==> src/rtl/muldiv_sequencer.sv <==
// Purpose : iterative MULT/MULTU/DIV/DIVU unit owning the architectural HI/LO registers.
// Latency : 34 cycles from Start acceptance to Done/HI/LO update (32 iterations + settle + fixup).
// Backpressure: Stall holds the front end while Busy and the ID-stage instruction touches HI/LO or issues.
//
// Ports:
//   i_clk, i_rst_n      clock, asynchronous active-low reset
//   i_start, i_op       issue of MULT(00)/MULTU(01)/DIV(10)/DIVU(11)
//   i_operand_a/_b      rs / rt values
//   i_hilo_read         MFHI/MFLO present in ID
//   i_hi_write/_lo_write, i_write_data   MTHI/MTLO present in ID and their data
//   o_busy, o_stall     operation in flight / front-end hold request
//   o_done, o_div_by_zero  one-cycle completion pulse and divide-by-zero flag
//   o_hi, o_lo          architectural HI/LO
module muldiv_sequencer #(
  parameter int WIDTH = 32
) (
  input  logic             i_clk,
  input  logic             i_rst_n,
  input  logic             i_start,
  input  logic [1:0]       i_op,
  input  logic [WIDTH-1:0] i_operand_a,
  input  logic [WIDTH-1:0] i_operand_b,
  input  logic             i_hilo_read,
  input  logic             i_hi_write,
  input  logic             i_lo_write,
  input  logic [WIDTH-1:0] i_write_data,
  output logic             o_busy,
  output logic             o_stall,
  output logic             o_done,
  output logic             o_div_by_zero,
  output logic [WIDTH-1:0] o_hi,
  output logic [WIDTH-1:0] o_lo
);

  typedef enum logic [1:0] {
    S_IDLE  = 2'd0,
    S_MUL   = 2'd1,
    S_DIV   = 2'd2,
    S_FIXUP = 2'd3
  } state_t;

  localparam logic [5:0] ITERS = 6'(WIDTH);

  state_t             r_state;
  logic [5:0]         r_count;
  // Multiply: {partial product, multiplier}. Divide: {remainder, quotient}.
  logic [2*WIDTH-1:0] r_acc;
  // Multiply: |multiplicand|. Divide: |divisor|.
  logic [WIDTH-1:0]   r_opnd;
  logic               r_is_div;
  logic               r_neg_result;  // signA ^ signB (product / quotient sign)
  logic               r_sign_a;      // remainder sign
  logic               r_b_zero;
  logic               r_done;
  logic               r_div_by_zero;
  logic [WIDTH-1:0]   r_hi;
  logic [WIDTH-1:0]   r_lo;

  // Operand magnitudes at issue; unsigned ops take the raw values.
  logic               w_signed;
  logic               w_sign_a;
  logic               w_sign_b;
  logic [WIDTH-1:0]   w_abs_a;
  logic [WIDTH-1:0]   w_abs_b;

  assign w_signed = ~i_op[0];
  assign w_sign_a = w_signed & i_operand_a[WIDTH-1];
  assign w_sign_b = w_signed & i_operand_b[WIDTH-1];
  assign w_abs_a  = w_sign_a ? (~i_operand_a + 1'b1) : i_operand_a;
  assign w_abs_b  = w_sign_b ? (~i_operand_b + 1'b1) : i_operand_b;

  // Shift-add step: the 33-bit sum keeps the carry, which becomes the new MSB
  // after the right shift.
  logic [WIDTH:0]     w_mul_sum;
  logic [2*WIDTH-1:0] w_mul_next;

  assign w_mul_sum  = {1'b0, r_acc[2*WIDTH-1:WIDTH]} + {1'b0, r_opnd};
  assign w_mul_next = r_acc[0] ? {w_mul_sum, r_acc[WIDTH-1:1]}
                               : {1'b0, r_acc[2*WIDTH-1:1]};

  // Restoring step: trial-subtract the divisor from the shifted remainder;
  // a borrow (MSB set) means restore, i.e. just keep the shift.
  logic [WIDTH:0]     w_div_trial;
  logic [2*WIDTH-1:0] w_div_next;

  assign w_div_trial = {r_acc[2*WIDTH-1:WIDTH], r_acc[WIDTH-1]} - {1'b0, r_opnd};
  assign w_div_next  = w_div_trial[WIDTH] ? {r_acc[2*WIDTH-2:0], 1'b0}
                                          : {w_div_trial[WIDTH-1:0], r_acc[WIDTH-2:0], 1'b1};

  // Sign fixup. With a zero divisor the restoring loop leaves |A| in the
  // remainder, so applying signA there reproduces the latched signed dividend;
  // only the quotient needs forcing to all ones.
  logic [2*WIDTH-1:0] w_prod_fix;
  logic [WIDTH-1:0]   w_quo_fix;
  logic [WIDTH-1:0]   w_rem_fix;

  assign w_prod_fix = r_neg_result ? (~r_acc + 1'b1) : r_acc;
  assign w_quo_fix  = r_b_zero     ? {WIDTH{1'b1}}
                    : r_neg_result ? (~r_acc[WIDTH-1:0] + 1'b1)
                    :                r_acc[WIDTH-1:0];
  assign w_rem_fix  = r_sign_a ? (~r_acc[2*WIDTH-1:WIDTH] + 1'b1)
                               : r_acc[2*WIDTH-1:WIDTH];

  always_ff @(posedge i_clk or negedge i_rst_n) begin
    if (!i_rst_n) begin
      r_state       <= S_IDLE;
      r_count       <= '0;
      r_acc         <= '0;
      r_opnd        <= '0;
      r_is_div      <= 1'b0;
      r_neg_result  <= 1'b0;
      r_sign_a      <= 1'b0;
      r_b_zero      <= 1'b0;
      r_done        <= 1'b0;
      r_div_by_zero <= 1'b0;
      r_hi          <= '0;
      r_lo          <= '0;
    end else begin
      r_done        <= 1'b0;
      r_div_by_zero <= 1'b0;
      case (r_state)
        S_IDLE: begin
          if (i_start) begin
            // Start has priority; a coincident MTHI/MTLO is dropped.
            r_count      <= '0;
            r_is_div     <= i_op[1];
            r_neg_result <= w_sign_a ^ w_sign_b;
            r_sign_a     <= w_sign_a;
            r_b_zero     <= (i_operand_b == '0);
            if (i_op[1]) begin
              r_acc   <= {{WIDTH{1'b0}}, w_abs_a};
              r_opnd  <= w_abs_b;
              r_state <= S_DIV;
            end else begin
              r_acc   <= {{WIDTH{1'b0}}, w_abs_b};
              r_opnd  <= w_abs_a;
              r_state <= S_MUL;
            end
          end else begin
            if (i_hi_write) r_hi <= i_write_data;
            if (i_lo_write) r_lo <= i_write_data;
          end
        end
        S_MUL: begin
          // The count saturates at ITERS; the edge that sees it moves to FIXUP.
          if (r_count == ITERS) begin
            r_state <= S_FIXUP;
          end else begin
            r_acc   <= w_mul_next;
            r_count <= r_count + 6'd1;
          end
        end
        S_DIV: begin
          if (r_count == ITERS) begin
            r_state <= S_FIXUP;
          end else begin
            r_acc   <= w_div_next;
            r_count <= r_count + 6'd1;
          end
        end
        S_FIXUP: begin
          if (r_is_div) begin
            r_hi          <= w_rem_fix;
            r_lo          <= w_quo_fix;
            r_div_by_zero <= r_b_zero;
          end else begin
            r_hi <= w_prod_fix[2*WIDTH-1:WIDTH];
            r_lo <= w_prod_fix[WIDTH-1:0];
          end
          r_done  <= 1'b1;
          r_state <= S_IDLE;
        end
        default: r_state <= S_IDLE;
      endcase
    end
  end

  assign o_busy        = (r_state != S_IDLE);
  assign o_stall       = o_busy & (i_start | i_hilo_read | i_hi_write | i_lo_write);
  assign o_done        = r_done;
  assign o_div_by_zero = r_div_by_zero;
  assign o_hi          = r_hi;
  assign o_lo          = r_lo;

endmodule

==> config.mk <==
export PLATFORM = ihp-sg13g2
export DESIGN_NAME = muldiv_sequencer
export DESIGN_NICKNAME = d
export VERILOG_FILES = /design/src/rtl/muldiv_sequencer.sv
export SDC_FILE = /design/constraint.sdc
export NUM_CORES = 1
export LEC_CHECK = 0
export BUFFER_PORTS_ARGS = -buffer_cell sg13g2_buf_2
export CAP_MARGIN = 0
export CORE_ASPECT_RATIO = 0.9
export CORE_UTILIZATION = 62
export DETAILED_ROUTE_END_ITERATION = 8
export GPL_TIMING_DRIVEN = 0
export HOLD_SLACK_MARGIN = 0.15
export PLACE_DENSITY = 0.83
export SLEW_MARGIN = 5
export SYNTH_ARGS = -nofsm -noshare
export SYNTH_HDL_FRONTEND = slang
export SYNTH_SLANG_ARGS = --single-unit
==> constraint.sdc <==
create_clock -name i_clk -period 3.8 [get_ports i_clk]
set_input_delay 0.57 -clock i_clk [delete_from_list [all_inputs] [get_ports i_clk]]
set_output_delay 0.57 -clock i_clk [all_outputs]
set_load 0.02 [all_outputs]
==> results of run 1 <==
==> kinds of logic (layout without fill, tap and decap cells) <==
kind of cell | Yosys count | after routing | synth area share (%)
AOI/OAI and AO/OA | 638 | 638 | 21.88
xor gates and xnor gates | 214 | 214 | 10.54
buffers and inverters | 388 | 796 | 11.14
DFF | 174 | 174 | 28.93
muxes | 58 | 58 | 3.571
and+or+nand+nor | 823 | 823 | 23.95
==> cell usage in the layout (no fill, tap or decap), types with 12 or more instances in the layout <==
master / instances
buf_4: 13
a21o_1: 35
buf_2: 187
and2_1: 29
nor4_1: 19
mux2_1: 58
inv_1: 121
buf_16: 21
or2_1: 30
and3_1: 14
or3_1: 12
nor2b_1: 35
nand3b_1: 14
nand2_1: 286
nand2b_1: 39
buf_1: 396
buf_8: 52
xnor2_1: 153
nor2_1: 202
nor3_1: 56
xor2_1: 61
nand3_1: 39
dfrbpq_1: 174
a221oi_1: 66
a21oi_1: 152
a22oi_1: 91
o21ai_1: 292
==> through the flow <==
| stage | total power [mW] | util, % | cells |
|---|---|---|---|
| finish | 14.52 | 72.29 | 2703 |
| global route | 15.23 | 72.29 | 2703 |
| CTS | 14.21 | 72.28 | 2703 |
| detailed placement | 12.18 | 68.83 | 2636 |
| global placement | 11.60 | 66.03 | 2455 |
| floorplan | 9.514 | - | 2295 |
==> metal layers <==
layer / vias to the layer above / global-route usage (%) / share of wire (%)
Metal1: 8724 / - / -
Metal2: 8843 / 42.40 / 40
Metal3: 1688 / 29.93 / 45
Metal4: 105 / 2.576 / 14
Metal5: - / 0 / 0.83
==> power by group <==
group	switching, mW	total (mW)	internal (mW)
Combinational	5.43	8.63	3.20
Sequential	0.244	3.95	3.70
Clock	0.680	1.94	1.26
==> final cells by class <==
type,instances,area [µm²]
Timing Repair Buffer,345,2803
Inverter,113,651.4
Buffer,275,2631
Multi-Input combinational cell,1733,17670
Clock buffer,49,1504
Sequential cell,174,8524
Fill cell,2227,12980
Clock inverter,14,76.20
==> state kept, by name, indices dropped and copies added, names as in the netlist <==
name / cells
r_acc: 64
o_hi: 32
o_lo: 32
r_opnd: 32
r_count: 6
r_state: 2
o_div_by_zero: 1
o_done: 1
r_b_zero: 1
r_is_div: 1
r_neg_result: 1
r_sign_a: 1
==> repair_timing <==
action,in CTS,in global routing
setup buffers,4,0
gates cloned,0,0
setup endpoints to repair,4,10
gates resized for setup,0,3
pin swaps,2,1
==> worst max-delay path by stage <==
stage / cells after the start / slack [ns] / startpoint / to
3_3_place_gp: 18 / 0.47 / r_acc[34] / r_acc[40]
6_report: 23 / 0.13 / r_acc[34] / r_acc[32]
4_1_cts: 23 / 0.14 / r_acc[34] / r_acc[59]
5_1_grt: 23 / 0.01 / r_acc[34] / r_acc[32]
2_1_floorplan: 19 / 0.96 / i_operand_a[0] / r_acc[30]
3_5_place_dp: 21 / -0.11 / r_acc[34] / r_acc[32]
==> worst min-delay path: cells and delay by family (launching register included) <==
family / cells / cell delay (ns)
flip-flops: 1 / 0.17
AO/OA/AOI/OAI: 1 / 0.05
buffers and inverters: 1 / 0.04
==> results by group, run 1 <==
Setup path
  • Crit path kind: reg2reg
  • Crit-path leading delay family: compound AO/OA/AOI/OAI gates
  • CP Cell Sequence: buf_16 -> buf_1 -> nand2b_2 -> a221oi_1 -> nor4_1 -> a21o_1 -> a221oi_1 -> buf_2 -> a21o_1 -> and4_1 -> buf_1 -> or4_1 -> buf_8 -> a22oi_1 -> a221oi_1 -> a221oi_1 -> xnor2_1 -> buf_2 -> buf_8 -> buf_2 -> nand2_2 -> xnor2_1 -> a221oi_1
  • Worst R2R Setup Slack: 0.13 ns
  • CP peak stage delay: about 0.29 ns
  • Crit path DAT: between 3 and 4 ns
  • Reg-to-Reg End: r_acc[32]
  • Worst setup EP type: flip-flop
  • R2r startpoint: r_acc[34]
  • Worst Reg-to-Reg Cells: 23
  • CP bufs+invs: 8
  • Crit path top cell by count: a221oi_1
  • Req. time, crit path: ~4.0 ns
  • Largest fanout on the critical path: 8
  • Critical path's slowest cell: a221oi_1
  • CP startpoint kind: flip-flop

Placed design
  • RePlAce Congestion: 0.6307
  • IO Port Bufs: 160
  • Cell Area, Placed: 32240 µm²
  • Detailed Place HPWL: about 74000 µm
  • Place WS: -0.1098 ns

Floorplanning
  • # Taps: 0
  • Chip Height: about 240 µm
  • Die ar.: around 64000 µm²
  • Cell Rows: 54
  • Initial cell density of the core: a little over three fifths
  • Core area: approximately 47000 µm²
  • Die X: approximately 260 µm
  • I/O pins: ~170

Timing
  • Final setup fails: 0
  • Worst Hold Margin: 0.3008 ns
  • Period utilisation layout: a little over nine tenths
  • Final Hold Viols: 0
  • Worst-margin pin slew: between 0.4 and 0.5 ns
  • Clk_skew: 0.02391 ns
  • Final setup margin: ~0.13 ns
  • Slew margin rel.: 81.17%
  • Final Critical Period: approximately 3.7 ns
  • Pins Over Slew Limit: 0
  • Fmax: around 0.27 GHz
  • Max-fanout violation count: 1
  • Setup TNS: 0 ns
  • Unrepaired setup endpoints after global routing: no

Hold path
  • Hold Crit Class: reg2reg
  • Worst Hold End: o_lo[24]
  • Hold Crit Start: o_lo[24]
  • Hold Path Depth: 2

Power
  • Maximum VDD drop: roughly 15 mV
  • Pwr per Cell Area: between 400 and 500 nW/µm²
  • Leak: approximately 1000 nW

Logic synthesis
  • Most frequent cells after synthesis: o21ai_1 (292), nand2_1 (286), buf_1 (216)
  • Cell count after synthesis: roughly 2.3k
  • Primary FF master, synth: dfrbpq_1
  • Number of library cell types mapped by synthesis: 40
  • Syn_nets: roughly 2.4k
  • Top cell type by total area after synthesis: dfrbpq_1
  • Syn. warnings: 1
  • Top-count cell post-synth: o21ai_1
  • Yosys top cell area share: about 29%
  • Average cell area after synthesis: ~13 µm²
  • Area contributors post-synth: dfrbpq_1 (29%), o21ai_1 (9.0%), xnor2_1 (7.5%)
  • Synthesized flop and latch total: 174
  • Sequential share of the synthesized area: about 29%
  • Synth Cell Area: between 20000 and 30000 µm²

Job
  • Max Cap Violations: 0

Drt
  • Total wire length: 91400 µm
  • Routed WL per cell: around 34 µm
  • WL Metal3: 41000 µm
  • Total number of vias: approximately 19k
  • DR DRC count: 0
  • Antenna-violating nets left: 0
  • First-pass iteration count of the detailed router: 5
  • DRT iter0 DRCs: about 2.5k
  • Metal4 wire length: approximately 13000 µm
  • Metal2 WL: between 30000 and 40000 µm
  • Mean number of vias per cell: 7.162

Clocking
  • Clock transition at path regs: approximately 0.040 ns
  • Worst skew pair latency: approximately 0.38 ns
  • Num CTS Buffers: roughly 50
  • Clock Sinks: around 170
  • Hold bufs inserted after CTS: 0
  • H-tree level count: 5
  • Clk Tree Root Cell: buf_8
  • CTS tree: built
  • Max clock buf depth: 3

Status
  • Status: finished, violations left
  • Violated checks: fanout limit

Global routing
  • GRT Util Overall: 18.39%
  • First-pass GRT wire length: ~130000 µm
  • Largest net degree at the start of global routing: 17
  • Vias in the first global route: approximately 18k
  • Gr ovfl total: 0
  • Antenna violations before repair: 0

Cells and area
  • Share of cells above drive strength 1: a little under an eighth
  • Area Overhead vs Synth: 14.87%
  • Diodes inserted: 0
  • NumNets Final: 2795
  • Design area: about 34000 µm²
Power figures use the tool's default switching activity.
==> run 2: changes to the inputs <==
Settings changed: CORE_MARGIN from default to 22, SKIP_CTS_REPAIR_TIMING from default to 1.
==> run 2 against run 1 <==
Effect of this change: the run still ends with fanout limit unresolved; worst hold slack got worse by 0.013 ns; routed wire length rose by 0.94%; final cell count fell by 0.11%; first-iteration DRC count fell by 14%; die area rose by 7.2%; combinational power barely moved; sequential power barely moved; critical endpoint is now r_acc[59].
==> results by group, run 2 (synthesis results as in run 1) <==
Status
  • Status: finished, violations left
  • Violated checks: fanout limit

Clocking
  • Worst skew pair latency: 0.38 ns (about the same)
  • Clk Tree Root Cell: buf_8
  • Clock Sinks: 174 (unchanged)
  • Clock transition at path regs: 0.03 ns (about the same)
  • CTS tree: built
  • Num CTS Buffers: 49 (unchanged)
  • Max clock buf depth: 3 (unchanged)
  • H-tree level count: 5 (unchanged)

Floorplanning
  • I/O pins: 172 (unchanged)
  • Die ar.: 68680 µm² (+7.2%)
  • Die X: 273.8 µm (+3.4%)
  • Initial cell density of the core: 62.93% (unchanged)
  • Cell Rows: 54 (unchanged)
  • Core area: 46830 µm² (unchanged)
  • # Taps: 0 (unchanged)
  • Chip Height: 250.8 µm (+3.7%)

Drt
  • First-pass iteration count of the detailed router: 6 (+1)
  • DRT iter0 DRCs: 2180 (-14%)
  • Metal2 WL: 38120 µm (+3.7%)
  • DR DRC count: 0 (unchanged)
  • WL Metal3: 40580 µm (-1.0%)
  • Mean number of vias per cell: 7.221 (+0.82%)
  • Total number of vias: 19.50k (+0.71%)
  • Metal4 wire length: 12290 µm (-4.6%)
  • Antenna-violating nets left: 0 (unchanged)
  • Total wire length: 92250 µm (+0.94%)
  • Routed WL per cell: 34.17 µm (+1.0%)

Cells and area
  • Filler-free cell count of the finished design: 2700 (-0.11%)
  • Leading cell types in the layout, fill and taps excluded: buf_1 (394), o21ai_1 (292), nand2_1 (286), nor2_1 (202), buf_2 (186)
  • Share of cells above drive strength 1: 11.41% (-0.024 points)
  • Most common cell after layout, fill and taps aside: buf_1
  • Area Overhead vs Synth: 14.79% (about the same)
  • Max reg flops: 64 (unchanged)
  • Largest reg by FF count: r_acc
  • NumNets Final: 2792 (-0.11%)
  • Layout Utilization: 72.24% (about the same)
  • Register area: 8524 µm² (unchanged)
  • Area of the multi-input gates: 17670 µm² (unchanged)
  • Fill cell count: 2253 (+1.2%)
  • Diodes inserted: 0 (unchanged)

Setup path
  • Largest fanout on the critical path: 8 (unchanged)
  • CP Cell Sequence: buf_16 -> buf_1 -> nand2b_2 -> a221oi_1 -> nor4_1 -> a21o_1 -> a221oi_1 -> buf_2 -> a21o_1 -> and4_1 -> buf_1 -> or4_1 -> buf_8 -> a221oi_1 -> nor4_2 -> a221oi_1 -> xnor2_1 -> buf_8 -> buf_2 -> and3_1 -> o21ai_1 -> a22oi_1
  • Crit path kind: reg2reg
  • CP peak stage delay: 0.31 ns (+0.02 ns)
  • Worst setup EP type: flip-flop
  • Req. time, crit path: 4.03 ns (+0.02 ns)
  • Crit path top cell by count: a221oi_1
  • Crit path DAT: 3.89 ns (about the same)
  • Critical path's slowest cell: a221oi_1
  • CP startpoint kind: flip-flop

Global routing
  • Gr ovfl total: 0 (unchanged)
  • Largest net degree at the start of global routing: 17 (unchanged)
  • Vias in the first global route: 17.90k (+2.0%)
  • Antenna violations before repair: 0 (unchanged)
  • First-pass GRT wire length: 135400 µm (+1.2%)
  • GRT Util Overall: 17.29% (-1.1 points)

Timing
  • Max-fanout violation count: 1 (unchanged)
  • Final Critical Period: 3.661 ns (-0.009520 ns)
  • Final Hold Viols: 0 (unchanged)
  • Final setup margin: 0.1385 ns (+0.009520 ns)
  • Period utilisation layout: 96.35% (-0.25 points)
  • Fmax: 0.2731 GHz (+0.26%)
  • Final setup fails: 0 (unchanged)
  • Worst-margin pin slew: 0.4248 ns (-0.04737 ns)
  • Pins Over Slew Limit: 0 (unchanged)
  • Slew margin rel.: 83.06% (+1.9 points)
  • Clk_skew: 0.01305 ns (-0.01086 ns)

Power
  • Pwr per Cell Area: 428.3 nW/µm² (-0.16%)
  • Leak: 1035 nW (about the same)
  • Maximum VDD drop: 13.50 mV (-9.1%)

Placed design
  • IO Port Bufs: 160 (unchanged)
  • Detailed Place HPWL: 75490 µm (+1.6%)
  • Place WS: -0.05230 ns (+0.05748 ns)
  • Dpl cells: 2635 (-0.038%)
  • RePlAce Congestion: 0.6326 (+0.30%)

Hold path
  • Hold Crit Class: reg2reg

Job
  • Max Cap Violations: 0 (unchanged)
[run 2: final timing paths]
| path | slack (ns) | cells past startpoint | to | from |
|---|---|---|---|---|
| setup / recovery | 0.14 | 22 | r_acc[59] | r_acc[34] |
| min in group asynchronous | 0.88 | 3 | r_state[1] | i_rst_n |
| hold reg to reg | 0.29 | 2 | o_lo[28] | o_lo[28] |
| max in group asynchronous | 2.22 | 6 | o_hi[11] | i_rst_n |
| setup reg to reg | 0.14 | 22 | r_acc[59] | r_acc[34] |
| hold / removal | 0.29 | 2 | o_lo[28] | o_lo[28] |
[run 2: per-layer routing]
layer | GRT usage (%) | share of wire [%] | vias up
Metal1 | - | - | 8717
Metal2 | 40.96 | 41 | 8966
Metal3 | 27.00 | 44 | 1712
Metal4 | 2.598 | 13 | 102
Metal5 | 0.4902 | 1.4 | -
[run 2: where the power goes]
group / total, mW / switching, mW / internal (mW)
sequential: 3.94 / 0.242 / 3.70
clock: 1.93 / 0.665 / 1.26
combinational: 8.62 / 5.43 / 3.19
[run 2: per-stage QoR]
stage          power, mW  setup TNS [ns]  hold WS, ns  cell area, µm²
3_5_place_dp       12.19        -0.09567       0.2799           32230
4_1_cts            14.18         -0.2118       0.2885           33810
2_1_floorplan      9.514               0       0.2687           29470
5_1_grt            15.21        -0.06922       0.3073           33830
3_3_place_gp       11.60               0       0.2745           30920
6_report           14.49               0       0.2877           33830
[run 2: final cells by class]
type | count | share of cell area [%]
timing repair buffer | 342 | 8.216
buffer | 275 | 7.776
clock buffer | 49 | 4.446
sequential | 174 | 25.20
multi-input combinational | 1733 | 52.21
clock inverter | 14 | 0.2252
inverter | 113 | 1.925
[run 2: critical path, delay by kind of cell, from the launching register on]
| kind | cells | cell delay [ns] |
|---|---|---|
| DFF | 1 | 0.21 |
| and+or+nand+nor | 6 | 0.95 |
| buffers and inverters | 7 | 0.86 |
| xor gates and xnor gates | 1 | 0.25 |
| AOI/OAI and AO/OA | 8 | 1.23 |
==> run 3: changes to the inputs <==
Settings changed: CORE_MARGIN 22 to default, PLACE_DENSITY 0.83 to 0.85.
==> run 3 against run 2 <==
Effect of this change: the flow still finishes with violations (fanout limit); sequential power barely moved; via count up 0.50%; design area hardly changed; clock skew is essentially flat; flip-flop and latch count stayed put; worst setup slack got worse by 0.017 ns; sequential share of layout area about the same.
==> results by group, run 3 (synthesis results as in run 1) <==
Timing
  • Worst-margin pin slew: 0.4396 ns (+0.01479 ns)
  • Final Hold Viols: 0 (unchanged)
  • Clk_skew: 0.01299 ns (-0.00006000 ns)
  • Final Critical Period: 3.678 ns (+0.01697 ns)
  • Max-fanout violation count: 1 (unchanged)
  • Period utilisation layout: 96.80% (+0.45 points)
  • Fmax: 0.2719 GHz (-0.46%)
  • Final setup fails: 0 (unchanged)
  • Worst Hold Margin: 0.2863 ns (-0.001392 ns)
  • Unrepaired setup endpoints after global routing: yes
  • Pins Over Slew Limit: 0 (unchanged)
  • Slew margin rel.: 82.47% (-0.59 points)

Status
  • Status: finished, violations left
  • Violated checks: fanout limit

Drt
  • Total wire length: 93020 µm (+0.83%)
  • Antenna-violating nets left: 0 (unchanged)
  • Routed WL per cell: 34.42 µm (+0.75%)
  • Mean number of vias per cell: 7.252 (+0.42%)
  • DRT iter0 DRCs: 2365 (+8.5%)
  • First-pass iteration count of the detailed router: 6 (unchanged)
  • Total number of vias: 19.59k (+0.50%)
  • DR DRC count: 0 (unchanged)

Floorplanning
  • Die ar.: 64040 µm² (-6.8%)
  • # Taps: 0 (unchanged)
  • Cell Rows: 54 (unchanged)
  • I/O pins: 172 (unchanged)
  • Chip Height: 241.8 µm (-3.6%)
  • Initial cell density of the core: 62.93% (unchanged)
  • Core area: 46830 µm² (unchanged)
  • Die X: 264.8 µm (-3.3%)

Clocking
  • Clk Tree Root Cell: buf_8
  • CTS tree: built
  • Max clock buf depth: 3 (unchanged)
  • H-tree level count: 5 (unchanged)
  • Worst skew pair latency: 0.38 ns (about the same)
  • Clock Sinks: 174 (unchanged)
  • Num CTS Buffers: 49 (unchanged)
  • Clock transition at path regs: 0.03 ns (about the same)

Global routing
  • Antenna violations before repair: 0 (unchanged)
  • GR Layer Usage Metal4: 3.824% (+1.2 points)
  • Largest net degree at the start of global routing: 17 (unchanged)
  • Gr ovfl total: 0 (unchanged)
  • Metal3 global-route usage: 29.36% (+2.4 points)
  • GRT busiest layer: Metal2
  • Global Route Metal2 Usage: 43.24% (+2.3 points)
  • GRT Util Overall: 18.73% (+1.4 points)
  • Vias in the first global route: 18.19k (+1.6%)
  • First-pass GRT wire length: 136600 µm (+0.88%)

Setup path
  • Crit path kind: reg2reg
  • Worst setup EP type: flip-flop
  • CP startpoint kind: flip-flop
  • Largest fanout on the critical path: 8 (unchanged)
  • Req. time, crit path: 4.04 ns (about the same)
  • Crit path DAT: 3.92 ns (+0.03 ns)
  • Worst Reg-to-Reg Cells: 23 (+4.5%)

Cells and area
  • Area Overhead vs Synth: 14.84% (about the same)
  • Design area: 33850 µm² (about the same)
  • Fill cell count: 2233 (-0.89%)
  • Leading cell types in the layout, fill and taps excluded: buf_1 (396), o21ai_1 (292), nand2_1 (286), nor2_1 (202), buf_2 (186)
  • Share of cells above drive strength 1: 11.40% (about the same)
  • Register area: 8524 µm² (unchanged)
  • Diodes inserted: 0 (unchanged)
  • Layout Utilization: 72.27% (about the same)
  • Most common cell after layout, fill and taps aside: buf_1
  • Max reg flops: 64 (unchanged)
  • NumNets Final: 2794 (+0.072%)
  • Largest reg by FF count: r_acc
  • Area of the multi-input gates: 17670 µm² (unchanged)

Hold path
  • Hold Path Depth: 2 (unchanged)
  • Hold Crit Class: reg2reg

Placed design
  • RePlAce Congestion: 0.6084 (-3.8%)
  • Detailed Place HPWL: 75000 µm (-0.65%)
  • Cell Area, Placed: 32230 µm² (unchanged)
  • IO Port Bufs: 160 (unchanged)

Power
  • Pwr per Cell Area: 431.6 nW/µm² (+0.77%)
  • Leak: 1037 nW (+0.17%)
  • Total power draw: 14.61 mW (+0.81%)
  • Maximum VDD drop: 14.99 mV (+11%)

Job
  • Max Cap Violations: 0 (unchanged)
run 3: cell types whose count changed in the layout (fill, tap and decap cells not counted):
cell,delta
buf_1,+2
run 3: layer usage:
layer | wire length, µm | share of wire (%) | vias up
Metal5 | 1011 | 1.1 | -
Metal4 | 14540 | 16 | 127
Metal3 | 40100 | 43 | 1870
Metal2 | 37360 | 40 | 8872
Metal1 | - | - | 8725
run 3: report_power, final:
| group | switching [mW] | internal (mW) |
|---|---|---|
| clock network | 0.680 | 1.26 |
| logic | 5.51 | 3.20 |
| registers | 0.254 | 3.70 |
run 3: cell type report:
cell class | instances | share of cell area, %
multi-input combinational | 1733 | 52.19
sequential | 174 | 25.18
timing repair buffer | 344 | 8.256
buffer | 275 | 7.773
clock buffer | 49 | 4.444
inverter | 113 | 1.925
clock inverter | 14 | 0.2252
run 3: stage by stage:
step / setup slack, ns / instances / TNS, ns
finish: 0.1216 / 2702 / 0
global route: -0.02900 / 2702 / -0.02900
CTS: -0.03094 / 2698 / -0.03175
detailed placement: 0.005092 / 2635 / 0
global placement: 0.4879 / 2455 / 0
floorplan: 0.9626 / 2295 / 0
run 3: path summary, 6_finish.rpt:
kind,from,to,slack (ns)
max,r_acc[32],r_acc[61],0.12
min reg2reg,o_lo[28],o_lo[28],0.29
min,o_lo[28],o_lo[28],0.29
max reg2reg,r_acc[32],r_acc[61],0.12
min in group asynchronous,i_rst_n,r_opnd[4],0.60
max in group asynchronous,i_rst_n,o_hi[4],2.39
run 3: critical path: stages (launching register included):
cell and delay [ns]:
dfrbpq_1 0.21, buf_8 0.09, buf_1 0.16, nand2b_2 0.15, o21ai_1 0.09, o21ai_1 0.23
a21o_1 0.23, a221oi_1 0.10, buf_2 0.13, a21o_1 0.14, and4_1 0.10, buf_1 0.09
or4_1 0.23, buf_8 0.09, a221oi_1 0.21, nor4_2 0.10, a221oi_1 0.16, buf_2 0.12
xnor2_1 0.17, buf_8 0.14, buf_1 0.22, a21oi_1 0.14, o21ai_1 0.16, a22oi_1 0.08
